<file path="src/rtl/char_seq_pkg.sv">
// Shared codes and FSM encoding for the character sequencer.
// The spike-count option is enabled by defining CHAR_SEQ_SPIKE_CNT_EN.
package char_seq_pkg;

    localparam logic [1:0] CHAR_A = 2'b00;
    localparam logic [1:0] CHAR_J = 2'b01;
    localparam logic [1:0] CHAR_N = 2'b10;
    localparam logic [1:0] CHAR_X = 2'b11;

    localparam logic [1:0] ST_IDLE    = 2'd0;
    localparam logic [1:0] ST_PRESENT = 2'd1;
    localparam logic [1:0] ST_REST    = 2'd2;
    localparam logic [1:0] ST_DONE    = 2'd3;

    typedef enum logic [1:0] {
        S_IDLE    = ST_IDLE,
        S_PRESENT = ST_PRESENT,
        S_REST    = ST_REST,
        S_DONE    = ST_DONE
    } state_t;

endpackage

</file>
<file path="src/rtl/char_seq_if.sv">
// Host/generator-side bundle of the character sequencer.
// Spike-count signals exist only when CHAR_SEQ_SPIKE_CNT_EN is defined.
interface char_seq_if #(
    parameter int MAX_CHARS = 8,
    parameter int CNT_W     = 16
`ifdef CHAR_SEQ_SPIKE_CNT_EN
    , parameter int SPIKE_W = 8
`endif
);
    localparam int IDX_W = $clog2(MAX_CHARS);
    localparam int LEN_W = IDX_W + 1;

    logic                   start;
    logic                   abort;
    logic [2*MAX_CHARS-1:0] seq_data;
    logic [LEN_W-1:0]       seq_len;
    logic [CNT_W-1:0]       hold_cycles;
    logic [CNT_W-1:0]       rest_cycles;
    logic [1:0]             char_select;
    logic                   pwm_en;
    logic                   busy;
    logic                   done;
    logic [IDX_W-1:0]       cur_idx;
`ifdef CHAR_SEQ_SPIKE_CNT_EN
    logic                   spike_in;
    logic [SPIKE_W-1:0]     spike_count;
    logic                   count_valid;
    logic [IDX_W-1:0]       count_idx;
`endif

    modport master (
        output start, abort, seq_data, seq_len, hold_cycles, rest_cycles,
        input  char_select, pwm_en, busy, done, cur_idx
`ifdef CHAR_SEQ_SPIKE_CNT_EN
        , output spike_in
        , input  spike_count, count_valid, count_idx
`endif
    );

    modport slave (
        input  start, abort, seq_data, seq_len, hold_cycles, rest_cycles,
        output char_select, pwm_en, busy, done, cur_idx
`ifdef CHAR_SEQ_SPIKE_CNT_EN
        , input  spike_in
        , output spike_count, count_valid, count_idx
`endif
    );

endinterface

</file>
<file path="src/rtl/char_seq_timer.sv">
// Loadable down-counter with a registered zero flag, shared by the hold and rest phases.
module char_seq_timer #(
    parameter int CNT_W = 16
) (
    input  logic             clk,
    input  logic             rst,
    input  logic             load,
    input  logic             en,
    input  logic [CNT_W-1:0] load_val,
    output logic             zero
);

    logic [CNT_W-1:0] cnt;

    // Zero is registered alongside the count so the FSM sees it without a compare path.
    always_ff @(posedge clk) begin
        if (rst) begin
            cnt  <= '0;
            zero <= 1'b1;
        end else if (load) begin
            cnt  <= load_val;
            zero <= (load_val == '0);
        end else if (en && !zero) begin
            cnt  <= cnt - CNT_W'(1);
            zero <= (cnt == CNT_W'(1));
        end
    end

endmodule

</file>
<file path="src/rtl/char_seq_ctrl.sv">
// Plays a latched list of characters into the pixel generator with hold/rest windows.
// Defining CHAR_SEQ_SPIKE_CNT_EN adds a per-window spike counter.
module char_seq_ctrl
    import char_seq_pkg::*;
#(
    parameter int MAX_CHARS = 8,
    parameter int CNT_W     = 16
`ifdef CHAR_SEQ_SPIKE_CNT_EN
    , parameter int SPIKE_W = 8
`endif
) (
    input  logic     clk,
    input  logic     rst,
    char_seq_if.slave bus
);

    localparam int IDX_W = $clog2(MAX_CHARS);
    localparam int LEN_W = IDX_W + 1;
    localparam int SEQ_W = 2 * MAX_CHARS;

    state_t           state, state_n;
    logic [SEQ_W-1:0] seq_sh;
    logic [CNT_W-1:0] hold_m1_sh;
    logic [CNT_W-1:0] rest_sh;
    logic [IDX_W-1:0] idx, idx_n;
    logic [IDX_W-1:0] rem, rem_n;
    logic             latch;
    logic             tmr_load;
    logic             tmr_en;
    logic             tmr_zero;
    logic [CNT_W-1:0] tmr_val;
    logic [LEN_W-1:0] len_clamped;
    logic [CNT_W-1:0] hold_m1_in;
    logic [SEQ_W-1:0] seq_src;
    logic [1:0]       sel_n;
    logic             window_end;

    assign len_clamped = (bus.seq_len > LEN_W'(MAX_CHARS)) ? LEN_W'(MAX_CHARS) : bus.seq_len;
    assign hold_m1_in  = (bus.hold_cycles == '0) ? '0 : bus.hold_cycles - CNT_W'(1);
    assign seq_src     = latch ? bus.seq_data : seq_sh;
    assign sel_n       = seq_src[{idx_n, 1'b0} +: 2];
    assign window_end  = (state == S_PRESENT) && tmr_zero && !bus.abort;

    char_seq_timer #(.CNT_W(CNT_W)) u_timer (
        .clk      (clk),
        .rst      (rst),
        .load     (tmr_load),
        .en       (tmr_en),
        .load_val (tmr_val),
        .zero     (tmr_zero)
    );

    // rem counts entries still to play after the current one, so idx can never pass len-1.
    always_comb begin
        state_n  = state;
        idx_n    = idx;
        rem_n    = rem;
        latch    = 1'b0;
        tmr_load = 1'b0;
        tmr_en   = 1'b0;
        tmr_val  = hold_m1_sh;
        case (state)
            S_IDLE: begin
                if (bus.start) begin
                    latch = 1'b1;
                    if (len_clamped == '0) begin
                        state_n = S_DONE;
                    end else begin
                        state_n  = S_PRESENT;
                        idx_n    = '0;
                        rem_n    = IDX_W'(len_clamped - LEN_W'(1));
                        tmr_load = 1'b1;
                        tmr_val  = hold_m1_in;
                    end
                end
            end
            S_PRESENT: begin
                if (!tmr_zero) begin
                    tmr_en = 1'b1;
                end else if (rest_sh != '0) begin
                    state_n  = S_REST;
                    tmr_load = 1'b1;
                    tmr_val  = rest_sh - CNT_W'(1);
                end else if (rem != '0) begin
                    idx_n    = idx + IDX_W'(1);
                    rem_n    = rem - IDX_W'(1);
                    tmr_load = 1'b1;
                end else begin
                    state_n = S_DONE;
                end
            end
            S_REST: begin
                if (!tmr_zero) begin
                    tmr_en = 1'b1;
                end else if (rem != '0) begin
                    state_n  = S_PRESENT;
                    idx_n    = idx + IDX_W'(1);
                    rem_n    = rem - IDX_W'(1);
                    tmr_load = 1'b1;
                end else begin
                    state_n = S_DONE;
                end
            end
            S_DONE:  state_n = S_IDLE;
            default: state_n = S_IDLE;
        endcase
        if (bus.abort) begin
            state_n  = S_IDLE;
            idx_n    = idx;
            rem_n    = rem;
            latch    = 1'b0;
            tmr_load = 1'b0;
            tmr_en   = 1'b0;
        end
    end

    // Outputs are decoded from the next state so they line up with the state register.
    always_ff @(posedge clk) begin
        if (rst) begin
            state           <= S_IDLE;
            idx             <= '0;
            rem             <= '0;
            seq_sh          <= '0;
            hold_m1_sh      <= '0;
            rest_sh         <= '0;
            bus.char_select <= CHAR_A;
            bus.pwm_en      <= 1'b0;
            bus.busy        <= 1'b0;
            bus.done        <= 1'b0;
            bus.cur_idx     <= '0;
        end else begin
            state <= state_n;
            idx   <= idx_n;
            rem   <= rem_n;
            if (latch) begin
                seq_sh     <= bus.seq_data;
                hold_m1_sh <= hold_m1_in;
                rest_sh    <= bus.rest_cycles;
            end
            if (state_n == S_PRESENT) begin
                bus.char_select <= sel_n;
            end
            bus.pwm_en  <= (state_n == S_PRESENT);
            bus.busy    <= (state_n == S_PRESENT) || (state_n == S_REST);
            bus.done    <= (state_n == S_DONE);
            bus.cur_idx <= idx_n;
        end
    end

`ifdef CHAR_SEQ_SPIKE_CNT_EN
    logic [SPIKE_W-1:0] acc;
    logic [SPIKE_W-1:0] acc_inc;

    assign acc_inc = (bus.spike_in && (acc != '1)) ? acc + SPIKE_W'(1) : acc;

    // The reported count includes the spike sampled on the window's final cycle.
    always_ff @(posedge clk) begin
        if (rst) begin
            acc             <= '0;
            bus.spike_count <= '0;
            bus.count_valid <= 1'b0;
            bus.count_idx   <= '0;
        end else begin
            bus.count_valid <= 1'b0;
            if (window_end) begin
                bus.spike_count <= acc_inc;
                bus.count_valid <= 1'b1;
                bus.count_idx   <= idx;
            end
            if ((state_n == S_PRESENT) && ((state != S_PRESENT) || window_end)) begin
                acc <= '0;
            end else if (state == S_PRESENT) begin
                acc <= acc_inc;
            end
        end
    end
`endif

endmodule

</file>
<file path="src/flat_wrapper.sv">
// flat-port wrapper written by rule: the top's interface ports become plain ports
module char_seq_ctrl_flat import char_seq_pkg::*;
#(
    parameter int MAX_CHARS = 8,
    parameter int CNT_W     = 16

)
  (clk, rst, bus_start, bus_abort, bus_seq_data, bus_seq_len, bus_hold_cycles, bus_rest_cycles, bus_char_select, bus_pwm_en, bus_busy, bus_done, bus_cur_idx);
  char_seq_if #(.MAX_CHARS(MAX_CHARS), .CNT_W(CNT_W)) bus_i ();
  input  logic clk;
  input  logic rst;
  input wire logic [$bits(bus_i.start)-1:0] bus_start;
  input wire logic [$bits(bus_i.abort)-1:0] bus_abort;
  input wire logic [$bits(bus_i.seq_data)-1:0] bus_seq_data;
  input wire logic [$bits(bus_i.seq_len)-1:0] bus_seq_len;
  input wire logic [$bits(bus_i.hold_cycles)-1:0] bus_hold_cycles;
  input wire logic [$bits(bus_i.rest_cycles)-1:0] bus_rest_cycles;
  output wire logic [$bits(bus_i.char_select)-1:0] bus_char_select;
  output wire logic [$bits(bus_i.pwm_en)-1:0] bus_pwm_en;
  output wire logic [$bits(bus_i.busy)-1:0] bus_busy;
  output wire logic [$bits(bus_i.done)-1:0] bus_done;
  output wire logic [$bits(bus_i.cur_idx)-1:0] bus_cur_idx;
  assign bus_i.start = bus_start;
  assign bus_i.abort = bus_abort;
  assign bus_i.seq_data = bus_seq_data;
  assign bus_i.seq_len = bus_seq_len;
  assign bus_i.hold_cycles = bus_hold_cycles;
  assign bus_i.rest_cycles = bus_rest_cycles;
  assign bus_char_select = bus_i.char_select;
  assign bus_pwm_en = bus_i.pwm_en;
  assign bus_busy = bus_i.busy;
  assign bus_done = bus_i.done;
  assign bus_cur_idx = bus_i.cur_idx;
  char_seq_ctrl #(.MAX_CHARS(MAX_CHARS), .CNT_W(CNT_W)) u_core (.clk(clk), .rst(rst), .bus(bus_i));
endmodule
</file>
<file path="config.mk">
export PLATFORM = ihp-sg13g2
export DESIGN_NAME = char_seq_ctrl_flat
export DESIGN_NICKNAME = d
export VERILOG_FILES = /design/src/rtl/char_seq_pkg.sv /design/src/rtl/char_seq_if.sv /design/src/rtl/char_seq_timer.sv /design/src/rtl/char_seq_ctrl.sv /design/src/flat_wrapper.sv
export SDC_FILE = /design/constraint.sdc
export NUM_CORES = 1
export LEC_CHECK = 0
export BUFFER_PORTS_ARGS = -buffer_cell sg13g2_buf_4
export CAP_MARGIN = 10
export CELL_PAD_IN_SITES_DETAIL_PLACEMENT = 0
export CELL_PAD_IN_SITES_GLOBAL_PLACEMENT = 1
export CORE_UTILIZATION = 50
export CTS_CLUSTER_SIZE = 4
export DETAILED_ROUTE_END_ITERATION = 16
export GPL_TIMING_DRIVEN = 0
export PLACE_DENSITY = 0.88
export SLEW_MARGIN = 40
export SYNTH_ARGS = -nofsm -noshare
export SYNTH_HDL_FRONTEND = slang
export SYNTH_SLANG_ARGS = --single-unit
</file>
<file path="constraint.sdc">
create_clock -name clk -period 5.25 [get_ports clk]
set_input_delay 0.2625 -clock clk [delete_from_list [all_inputs] [get_ports clk]]
set_output_delay 0.2625 -clock clk [all_outputs]
set_load 0.005 [all_outputs]
</file>
# == Word-level counts from Yosys, hierarchy flattened ==
# Index checks and enable logic that the tools add are counted.
# totals
register_bits,78
inputBits,56
out_inout_bits,8
word_cells,96
# classes
add_sub_neg,6
n_lt_le_gt_ge,1
n_eq_ne,12
shift,1
n_mux,50
n_bitwise,1
n_reduce_logical,13
# op_table
cell,n
16-bit two-way mux,8
16-bit by 1-bit subtractor with 16-bit output (second input constant),3
3-bit two-way mux,13
16-bit zero test,2
16-bit case mux with 2 select lines,1
3-bit case mux with 3 select lines,2
16-bit by 1-bit equality test with 1-bit output (second input constant),1
2-bit two-way mux,8
16-bit nonzero test,1
16-bit by 5-bit variable part select with 2-bit output,1
1-bit two-way mux,15
2-bit inequality test (second input constant),5
2-bit equality test (second input constant),4
2-bit case mux with 4 select lines,1
7-bit AND reduction,1
3-bit nonzero test,2
3-bit by 1-bit subtractor with 3-bit output (second input constant),2
2-bit by 1-bit equality test with 1-bit output (second input constant),2
4-bit greater-than comparator (second input constant),1
4-bit zero test,1
4-bit two-way mux,1
3-bit by 1-bit adder with 3-bit output (second input constant),1
1-bit case mux with 3 select lines,1
2-bit zero test,1
other kinds (6),6

# == Depth between registers and ports, before layout ==
# Gate-level depths: netlist of the first run.
# depth
ltp_word,9
ltp_mapped,12
mapped_depth_nobuf,8

# == Cells and area by module ==
# A second synthesis of the first run with hierarchy kept.
# hier_totals
hier_cells,624
hier_area_um2,8982.0
# by_module_without_submodules
module,n_inst,cells_each,area_per_inst_um2,seq_area_each_um2
char_seq_ctrl,1,503,7144.0,2988.3
char_seq_timer,1,121,1837.9,832.8

# == Worst setup path before layout of the first run ==
# Ideal clock, no wire load.
# synth_timing
path_kind,input -> register
startpoint,input bus_hold_cycles[0]
endpoint,register u_core.u_timer.zero
setup_ns,0.129
arrival_time_ns,1.616
setup_slack_ns,3.505
cell_stages,11
path_buffers,3
path_cell_list,buf_2 or4_1 buf_2 or4_1 buf_1 nor4_1 mux2_1 nor2b_1 a21oi_1 nand4_1 o21ai_1
# synth_via
elab_chain_cells,7
elab_cells_between_ends,8
cone_classes,add/sub: 1; mux: 5; reduce/logical: 2
# synth_rtl
element,line_no,source
from (decl),flat_wrapper.sv:16,input wire logic [$bits(bus_i.hold_cycles)-1:0] bus_hold_cycles;
16-bit by 1-bit subtractor with 16-bit output / 16-bit zero test (equally long branches),char_seq_ctrl.sv:39,assign hold_m1_in = (bus.hold_cycles == '0) ? '0 : bus.hold_cycles - CNT_W'(1);
16-bit two-way mux (*),char_seq_ctrl.sv:39,
16-bit two-way mux (*),char_seq_ctrl.sv:66,if (len_clamped == '0) begin
16-bit two-way mux (*),char_seq_ctrl.sv:64,if (bus.start) begin
16-bit case mux with 2 select lines (*),char_seq_ctrl.sv:62,case (state)
16-bit zero test (*),char_seq_timer.sv:22,zero <= (load_val == '0);
1-bit two-way mux (*),char_seq_timer.sv:20,end else if (load) begin
to (signal assigned),char_seq_timer.sv:22,
to (signal assigned),char_seq_timer.sv:25,zero <= (cnt == CNT_W'(1));
to (decl),char_seq_timer.sv:10,output logic zero
# Mark *: on every way between the ends. The rest lies on a longest branch, timed or not.
# A chain may end at the register's enable or synchronous reset.

# == Final worst setup path of the first run ==
# layout_timing
startpoint,register u_core.rest_sh[0]
endpoint,register u_core.u_timer.cnt[8]
# layout_via
elab_chain_cells,6
elab_cells_between_ends,11
cone_classes,add/sub: 1; mux: 8; reduce/logical: 2
# layout_rtl
element,line_no,source
from (decl),char_seq_ctrl.sv:24,logic [CNT_W-1:0] rest_sh;
from (signal assigned),char_seq_ctrl.sv:138,rest_sh <= bus.rest_cycles;
branches (longest 6 deep; another with 16-bit by 1-bit subtractor with 16-bit output),--,
to (signal assigned),char_seq_timer.sv:21,cnt <= load_val;
to (signal assigned),char_seq_timer.sv:24,cnt <= cnt - CNT_W'(1);
to (decl),char_seq_timer.sv:13,logic [CNT_W-1:0] cnt;
# Several ways; the timed one is not identified.

==> results.md, run 1 <==
- Status: complete, but fails checks
- Violated checks: fanout limit
- Core area: approximately 18000 um^2
- Register share of total power: 0.581
- Net Switching: about 0.00032 W
- Max-fanout violation count: 1
- Sequential share of the synthesized area: 0.4164
- Clock buffer count from CTS: 17
- Initial antenna violation count: 0
- Clock share of power: 0.266
- Post-Synthesis Cells: roughly 650
- CP max FO: 8
- Switching portion of total power: 0.2125
- CTS hold repair buffers: 0
- Hold slack: about 0.096 ns
- CTS Sinks: 78
- Slew @ Worst Pin: 0.3609 ns
- ANT nets after route: 0
- Yosys cell types: 37
- Vias in the first global route: between 4000 and 5000
- Share of cells above drive strength 1: 0.1247
- Final wirelength: 21030 um
- Setup TNS: 0 ns
- Most frequent cells in the layout: nand2_1 (108), dfrbpq_1 (78), tiehi (78)
- Filler instances: 981
- Clock slew seen by the registers of the worst setup and hold paths: approximately 0.03 ns
- Nets: a little under 900
- Number of cell rows: 35
- Final Hold Viols: 0
- Combinational Power Share: 0.153
- Crit Path Class: reg2reg
- Fmax achieved: a little over 400 MHz
- # setup viols final: 0
- PortBufs: 60
- TritonCTS clock tree: built
- Routability Congestion: around 0.53
- DR WL/cell: around 25 um
- Power per Cell Area: around 130 nW/um^2
- Startpoint types: flop
- Largest net degree at the start of global routing: 17
- CP Capture Type: flop
- Starting Density: 0.5143
- Leading cell type in the layout, fill and taps excluded: nand2_1
- Clk Latency, worst-skew pair: between 0.3 and 0.4 ns
- Flops & latches, synth: 78
- CP arrival: 2.65 ns
- Vias per Instance: between 6 and 7
- Leak: 466.8 nW
- Grt ovf: 0
- Setup skew after layout: 0.004113 ns
- Clock buffer depth: 2
- Synth Flop Type: dfrbpq_1
- Slew HR: 0.8561
- Area of the multi-input gates: ~4800 um^2
- Syn avg cell area: approximately 14 um^2
- Max-slew violations: 0
- DR pass1 iterations: 5
- Residual DRC: 0
- First-pass GRT wire length: 32250 um
- Max-cap violations: 0
- Required @ worst endpoint: roughly 5.5 ns
- N_taps: 0
- Die footprint: 29060 um^2
- Routed vias: 5055
- Diodes inserted: 0
- Initial DRC count: approximately 240
- Cts repair resizes: 0
- Int Pwr: 0.001172 W
- IO Pins: 64
- Area delta synth->final: 22.26%
- CTS root buffer: buf_4
- GRT Util Overall: 0.09875
- Die Ht: approximately 170 um
- Worst VDD drop: roughly 2.7 mV
- Crit share post-route: 0.4647
- Period minus WS final: approximately 2.4 ns
- Yosys Warn Count: 1
- Min-delay worst type: in2reg
- H-tree depth: 4
- Dpl hpwl: 17100 um
- # Post-CTS Setup Buffers: 0
- RSZ-0062 raised after global routing: no
- Post-Syn Area: ~9200 um^2
- Die width: 170.5 um
- FF+latch area: between 3000 and 4000 um^2
-- per-stage QoR --
step | area, um^2 | setup WS (ns) | power (W) | instances | util
finish | 11220 | 2.810 | 0.001488 | 834 | 0.6288
global route | 11220 | 2.609 | 0.001546 | 834 | 0.6288
CTS | 11220 | 2.827 | 0.001492 | 834 | 0.6288
detailed placement | 10820 | 2.843 | 0.001097 | 815 | 0.6062
global placement | 10610 | 3.190 | 0.001085 | 786 | 0.5944
floorplan | 9736 | 3.505 | 0.001013 | 726 | -
-- flip-flops by register name, indices dropped and copies added (netlist names), 2 cells and up --
register / cells
u_core.hold_m1_sh: 16
u_core.bus.char_select: 2
u_core.bus.cur_idx: 3
u_core.state: 2
u_core.seq_sh: 16
u_core.rest_sh: 16
u_core.u_timer.cnt: 16
u_core.rem: 3
-- critical path, stage by stage (launching register included) --
cell      delay [ns]
dfrbpq_1        0.20
buf_16          0.09
nor4_2          0.18
nand3_1         0.21
buf_4           0.13
buf_1           0.13
o21ai_1         0.25
buf_8           0.14
buf_1           0.22
a21oi_2         0.20
buf_2           0.14
buf_1           0.15
nor3_1          0.13
a21oi_1         0.06
nand2_1         0.05
nor2_1          0.03
-- layer usage --
metal | GRT usage | wire, um | vias up
Metal2 | 0.2429 | 10820 | 2283
Metal4 | 0.0009434 | 852 | 5
Metal3 | 0.1598 | 9330 | 165
Metal1 | - | - | 2602
Metal5 | 0 | 19 | -
-- cell families after synthesis --
group / Yosys count / synth area share
AOI/OAI and AO/OA: 156 / 0.1688
xor gates and xnor gates: 20 / 0.03164
buffers and inverters: 73 / 0.06327
DFF: 78 / 0.4164
muxes: 9 / 0.02215
other: 1 / 0.0007909
and+or+nand+nor: 312 / 0.2970
-- Yosys cell counts, types with 9 or more instances --
master	instances	share of area
nand2_1	108	0.085
dfrbpq_1	78	0.42
a21oi_1	76	0.075
nor2_1	61	0.048
o21ai_1	39	0.039
nor3_1	34	0.034
buf_1	30	0.024
inv_1	27	0.016
a22oi_1	22	0.026
and2_1	17	0.017
nand2b_1	16	0.016
nor4_1	15	0.018
nand3_1	14	0.014
buf_2	12	0.012
nor2b_1	12	0.012
xnor2_1	11	0.017
a221oi_1	10	0.016
or4_1	9	0.014
xor2_1	9	0.014
-- worst paths after layout --
path	slack, ns	cells past startpoint	start	endpoint
hold / removal	0.1	3	bus_rest_cycles[5]	u_core.rest_sh[5]$_SDFFE_PP0P_
hold reg to reg	0.30	2	u_core.hold_m1_sh[1]$_SDFFE_PP0P_	u_core.hold_m1_sh[1]$_SDFFE_PP0P_
setup reg to reg	2.81	15	u_core.rest_sh[0]$_SDFFE_PP0P_	u_core.u_timer.cnt[8]$_SDFFE_PP0P_
setup / recovery	2.81	15	u_core.rest_sh[0]$_SDFFE_PP0P_	u_core.u_timer.cnt[8]$_SDFFE_PP0P_
-- power by group through the flow --
stage	Sequential, W	Clock [W]	Combinational (W)
finish	0.000864	0.000396	0.000228
global route	0.000866	0.000428	0.000251
CTS	0.000864	0.000402	0.000225
detailed placement	0.000873	0	0.000224
global placement	0.000871	0	0.000214
floorplan	0.000867	0	0.000145
-- layout make-up --
cell class	instances	share of cell area
Tie cell	78	0.05045
Timing Repair Buffer	89	0.09638
Buffer	46	0.03865
Clock buffer	17	0.03493
Sequential cell	78	0.3406
Inverter	27	0.01310
Clock inverter	2	0.0009703
Multi-Input combinational cell	497	0.4250
Note: power is estimated with default switching activity, not from simulation.
==> inputs of run 2 (changes only) <==
--- a/config.mk
+++ b/config.mk
@@ -5,15 +5,16 @@
 export SDC_FILE = /design/constraint.sdc
 export NUM_CORES = 1
 export LEC_CHECK = 0
+export ABC_AREA = 1
 export BUFFER_PORTS_ARGS = -buffer_cell sg13g2_buf_4
 export CAP_MARGIN = 10
 export CELL_PAD_IN_SITES_DETAIL_PLACEMENT = 0
 export CELL_PAD_IN_SITES_GLOBAL_PLACEMENT = 1
-export CORE_UTILIZATION = 50
+export CORE_UTILIZATION = 41
 export CTS_CLUSTER_SIZE = 4
 export DETAILED_ROUTE_END_ITERATION = 16
 export GPL_TIMING_DRIVEN = 0
-export PLACE_DENSITY = 0.88
+export PLACE_DENSITY = 0.78
 export SLEW_MARGIN = 40
 export SYNTH_ARGS = -nofsm -noshare
 export SYNTH_HDL_FRONTEND = slang
==> constraint.sdc (replaced) <==
create_clock -name clk -period 2.1 [get_ports clk]
set_input_delay 0.105 -clock clk [delete_from_list [all_inputs] [get_ports clk]]
set_output_delay 0.105 -clock clk [all_outputs]
set_load 0.005 [all_outputs]
==> results.md, run 2 <==
- Clock buffer count from CTS: 17 (unchanged)
- Power per Cell Area: 365.0 nW/um^2 (+180%)
- Combinational Power Share: 0.158 (+0.005)
- DR WL/cell: 23.57 um (-6.5%)
- Post-Syn Area: 9097 um^2 (-0.87%)
- Int Pwr: 0.003674 W (+210%)
- Status: complete, but fails checks
- CP max stage delay: 0.18 ns (-0.07 ns)
- Switching portion of total power: 0.2147 (+0.002158)
- Syn avg cell area: 13.07 um^2 (-7.6%)
- CP Capture Type: flop
- ANT nets after route: 0 (unchanged)
- Clock slew seen by the registers of the worst setup and hold paths: 0.03 ns (about the same)
- Die footprint: 33840 um^2 (+16%)
- Most common cell in the netlist: o21ai_1
- Core area: 21870 um^2 (+23%)
- Register-to-register setup slack: -0.09 ns (-2.90 ns)
- Grt ovf: 0 (unchanged)
- Crit-path slowest cell: nand3_1
- Clock buffer depth: 2 (unchanged)
- Reg2reg start: u_core.rest_sh[0]$_SDFFE_PP0P_
- Crit share post-route: 1.147
- Crit-path most repeated cell: buf_1
- Most frequent cells in the layout: buf_1 (141), o21ai_1 (100), tiehi (78)
- Vias per Instance: 5.643 (-6.9%)
- Clk Latency, worst-skew pair: 0.31 ns (-0.02 ns)
- CP arrival: 2.60 ns (-0.05 ns)
- Slew @ Worst Pin: 0.3808 ns (+0.01985 ns)
- Period minus WS final: between 2 and 2.5 ns
- Max-slew violations: 0 (unchanged)
- Min-delay worst type: in2reg
- Leading cell type in the layout, fill and taps excluded: buf_1
- Hold slack: 0.02222 ns (-0.07387 ns)
- Final wirelength: 23520 um (+12%)
- Hold_sp: bus_rest_cycles[6]
- Vias in the first global route: 5469 (+10%)
- H-tree depth: 4 (unchanged)
- TritonCTS clock tree: built
- PortBufs: 62 (+3.3%)
- Nets: 1041 (+17%)
- Violated checks: fanout limit, setup timing
- Residual DRC: 0 (unchanged)
- Synth area leaders: dfrbpq_1 (42%), o21ai_1 (10%), a21oi_1 (7.1%), nor2_1 (6.8%), nand2_1 (6.7%)
- Share of cells above drive strength 1: 0.1824 (+0.05766)
- Commonest cells in the synthesized netlist: o21ai_1 (100), nor2_1 (85), nand2_1 (84)
- WHS Endpoint: u_core.rest_sh[6]$_SDFFE_PP0P_
- Yosys Warn Count: 1 (unchanged)
- RSZ-0062 raised after global routing: yes
- Hold Path Cell Cnt: 3 (unchanged)
- Inst Count DP: 866 (+6.3%)
- Cell taking the most area after synthesis: dfrbpq_1
- Flops & latches, synth: 78 (unchanged)
- # setup viols final: 6 (+6)
- Clock share of power: 0.372 (+0.106)
- Xor and xnor fraction of the mapped netlist area: 0.02234 (-0.009298)
- Post-synthesis compound-gate area fraction: 0.2020 (+0.03324)
- Initial DRC count: 397 (+68%)
- N_taps: 0 (unchanged)
- Max-fanout violation count: 1 (unchanged)
- Fin util: 0.5863 (-0.04243)
- Setup TNS: -0.7018 ns (-0.7018 ns)
- Fmax achieved: between 400 and 500 MHz
- Diodes inserted: 0 (unchanged)
- Multiplexer share of the synthesized area: 0 (-0.02215)
- Die Ht: 184.0 um (+7.9%)
- Slew HR: 0.8481 (-0.007918)
- CP max FO: 4 (-4)
- DR pass1 iterations: 5 (unchanged)
- Largest family of logic cells by synthesized area: simple AND/OR/NAND/NOR gates
- Startpoint types: input port
- Yosys cell types: 33 (-11%)
- Final Hold Viols: 0 (unchanged)
- Starting Density: 0.4161 (-0.09822)
- Final worst slack: -0.3077 ns (-3.118 ns)
- Initial antenna violation count: 0 (unchanged)
- Die width: 184.0 um (+7.9%)
- Area delta synth->final: 40.93%
- Simple-Gate Fraction of Synth Area: 0.2693 (-0.02773)
- RR Endpoint: u_core.u_timer.zero$_SDFFE_PP1P_
- Worst VDD drop: 5.279 mV (+98%)
- Net Switching: 0.001005 W (+220%)
- Post-Synthesis Cells: 696 (+7.2%)
- Register share of total power: 0.470 (-0.111)
- Sequential share of the synthesized area: 0.4200 (+0.003630)
- CTS root buffer: buf_8
- GRT Util Overall: 0.09251 (-0.006242)
- Largest net degree at the start of global routing: 17 (unchanged)
- First-pass GRT wire length: 35550 um (+10%)
- Non-filler cells, final: 998 (+20%)
- IO Pins: 64 (unchanged)
- Required @ worst endpoint: 2.29 ns (-3.17 ns)
- Synth Flop Type: dfrbpq_1
- Max-cap violations: 0 (unchanged)
- CTS Sinks: 78 (unchanged)
- Setup skew after layout: 0.01543 ns (+0.01132 ns)
- Filler instances: 1257 (+28%)
- Dpl hpwl: 17770 um (+3.9%)
- Crit Path Class: in2reg
- Routed vias: 5632 (+11%)
- R2R depth: 20 (+5)
- Routability Congestion: 0.5020 (-4.5%)
- Leak: 640.7 nW (+37%)
- Top cell type's share of synthesized area: 0.4200 (+0.003630)
- Number of cell rows: 39 (+11%)
run 2: changes by cell type after synthesis, moves of 11 or more:
cell and change:
nand2b_1 +14, nand2_1 -24, nand3_1 +32, a22oi_1 -14, and2_1 -15, nor2b_1 -11, nor2_1 +24, nor4_1 -11
nor3_1 -19, o21ai_1 +61, inv_1 +55
run 2: routing by layer:
layer	part of all wire	wire, um	track usage	up-vias
Metal1	-	-	-	2890
Metal2	0.51	12080	0.2291	2523
Metal3	0.43	10150	0.1483	217
Metal4	0.055	1287	0.001062	2
Metal5	0.000085	2	0	-
run 2: worst max path at each step:
stage / slack (ns) / endpoint / cells after the start / start
4_1_cts: -0.13 / u_core.u_timer.zero$_SDFFE_PP1P_ / 19 / u_core.rest_sh[1]$_SDFFE_PP0P_
3_3_place_gp: -0.54 / u_core.u_timer.zero$_SDFFE_PP1P_ / 18 / u_core.rest_sh[0]$_SDFFE_PP0P_
2_1_floorplan: -0.06 / u_core.u_timer.cnt[2]$_SDFFE_PP0P_ / 18 / u_core.rest_sh[0]$_SDFFE_PP0P_
6_report: -0.31 / u_core.u_timer.zero$_SDFFE_PP1P_ / 32 / bus_hold_cycles[1]
3_5_place_dp: -0.90 / u_core.u_timer.cnt[2]$_SDFFE_PP0P_ / 20 / u_core.rest_sh[0]$_SDFFE_PP0P_
5_1_grt: -0.46 / u_core.u_timer.zero$_SDFFE_PP1P_ / 32 / bus_hold_cycles[1]
run 2: area by class of cell:
class                   instances  area, um^2  area share
multi-input cells             501        4650      0.3627
tie cells                      78       566.1     0.04415
repair buffers                194        2141      0.1670
flip-flops and latches         78        3828      0.2986
clock inverters                 2       10.89   0.0008491
inverters                      85       502.6     0.03920
clock buffers                  30       843.7     0.06581
plain buffers                  30       277.6     0.02165
run 2: repair_timing:
action / in CTS / in global routing
setup endpoints to repair: 29 / 41
endpoints found under the hold margin: 9 / 0
hold buffers: 9 / 0
setup buffers: 45 / 48
gates resized for setup: 47 / 35
pin swaps: 34 / 30
run 2: metrics by stage:
step	instance area (um^2)	power [W]	setup slack, ns
2_1_floorplan	9658	0.002586	-0.05584
3_3_place_gp	10560	0.002782	-0.5361
3_5_place_dp	10780	0.002818	-0.9001
4_1_cts	12350	0.004668	-0.1302
5_1_grt	12820	0.004860	-0.4648
6_report	12820	0.004680	-0.3077
run 2: cell families (layout without fill, tap and decap cells):
family | after synthesis | after routing
AND/OR/NAND/NOR | 294 | 294
AO/OA/AOI/OAI | 193 | 193
buffers and inverters | 116 | 341
flip-flops | 78 | 78
XOR/XNOR | 14 | 14
other | 1 | 78
run 2: worst max-delay path, delay by kind of cell:
kind	cells	cell delay [ns]
XOR/XNOR	1	0.07
buffers and inverters	18	1.29
AND/OR/NAND/NOR	13	1.13
run 2: power groups by stage:
stage          clock network [W]  registers [W]  logic [W]
3_3_place_gp                   0        0.00221   0.000575
5_1_grt                  0.00184        0.00221   0.000818
6_report                 0.00174        0.00220   0.000739
2_1_floorplan                  0        0.00220   0.000389
3_5_place_dp                   0        0.00221   0.000607
4_1_cts                  0.00177        0.00220   0.000699
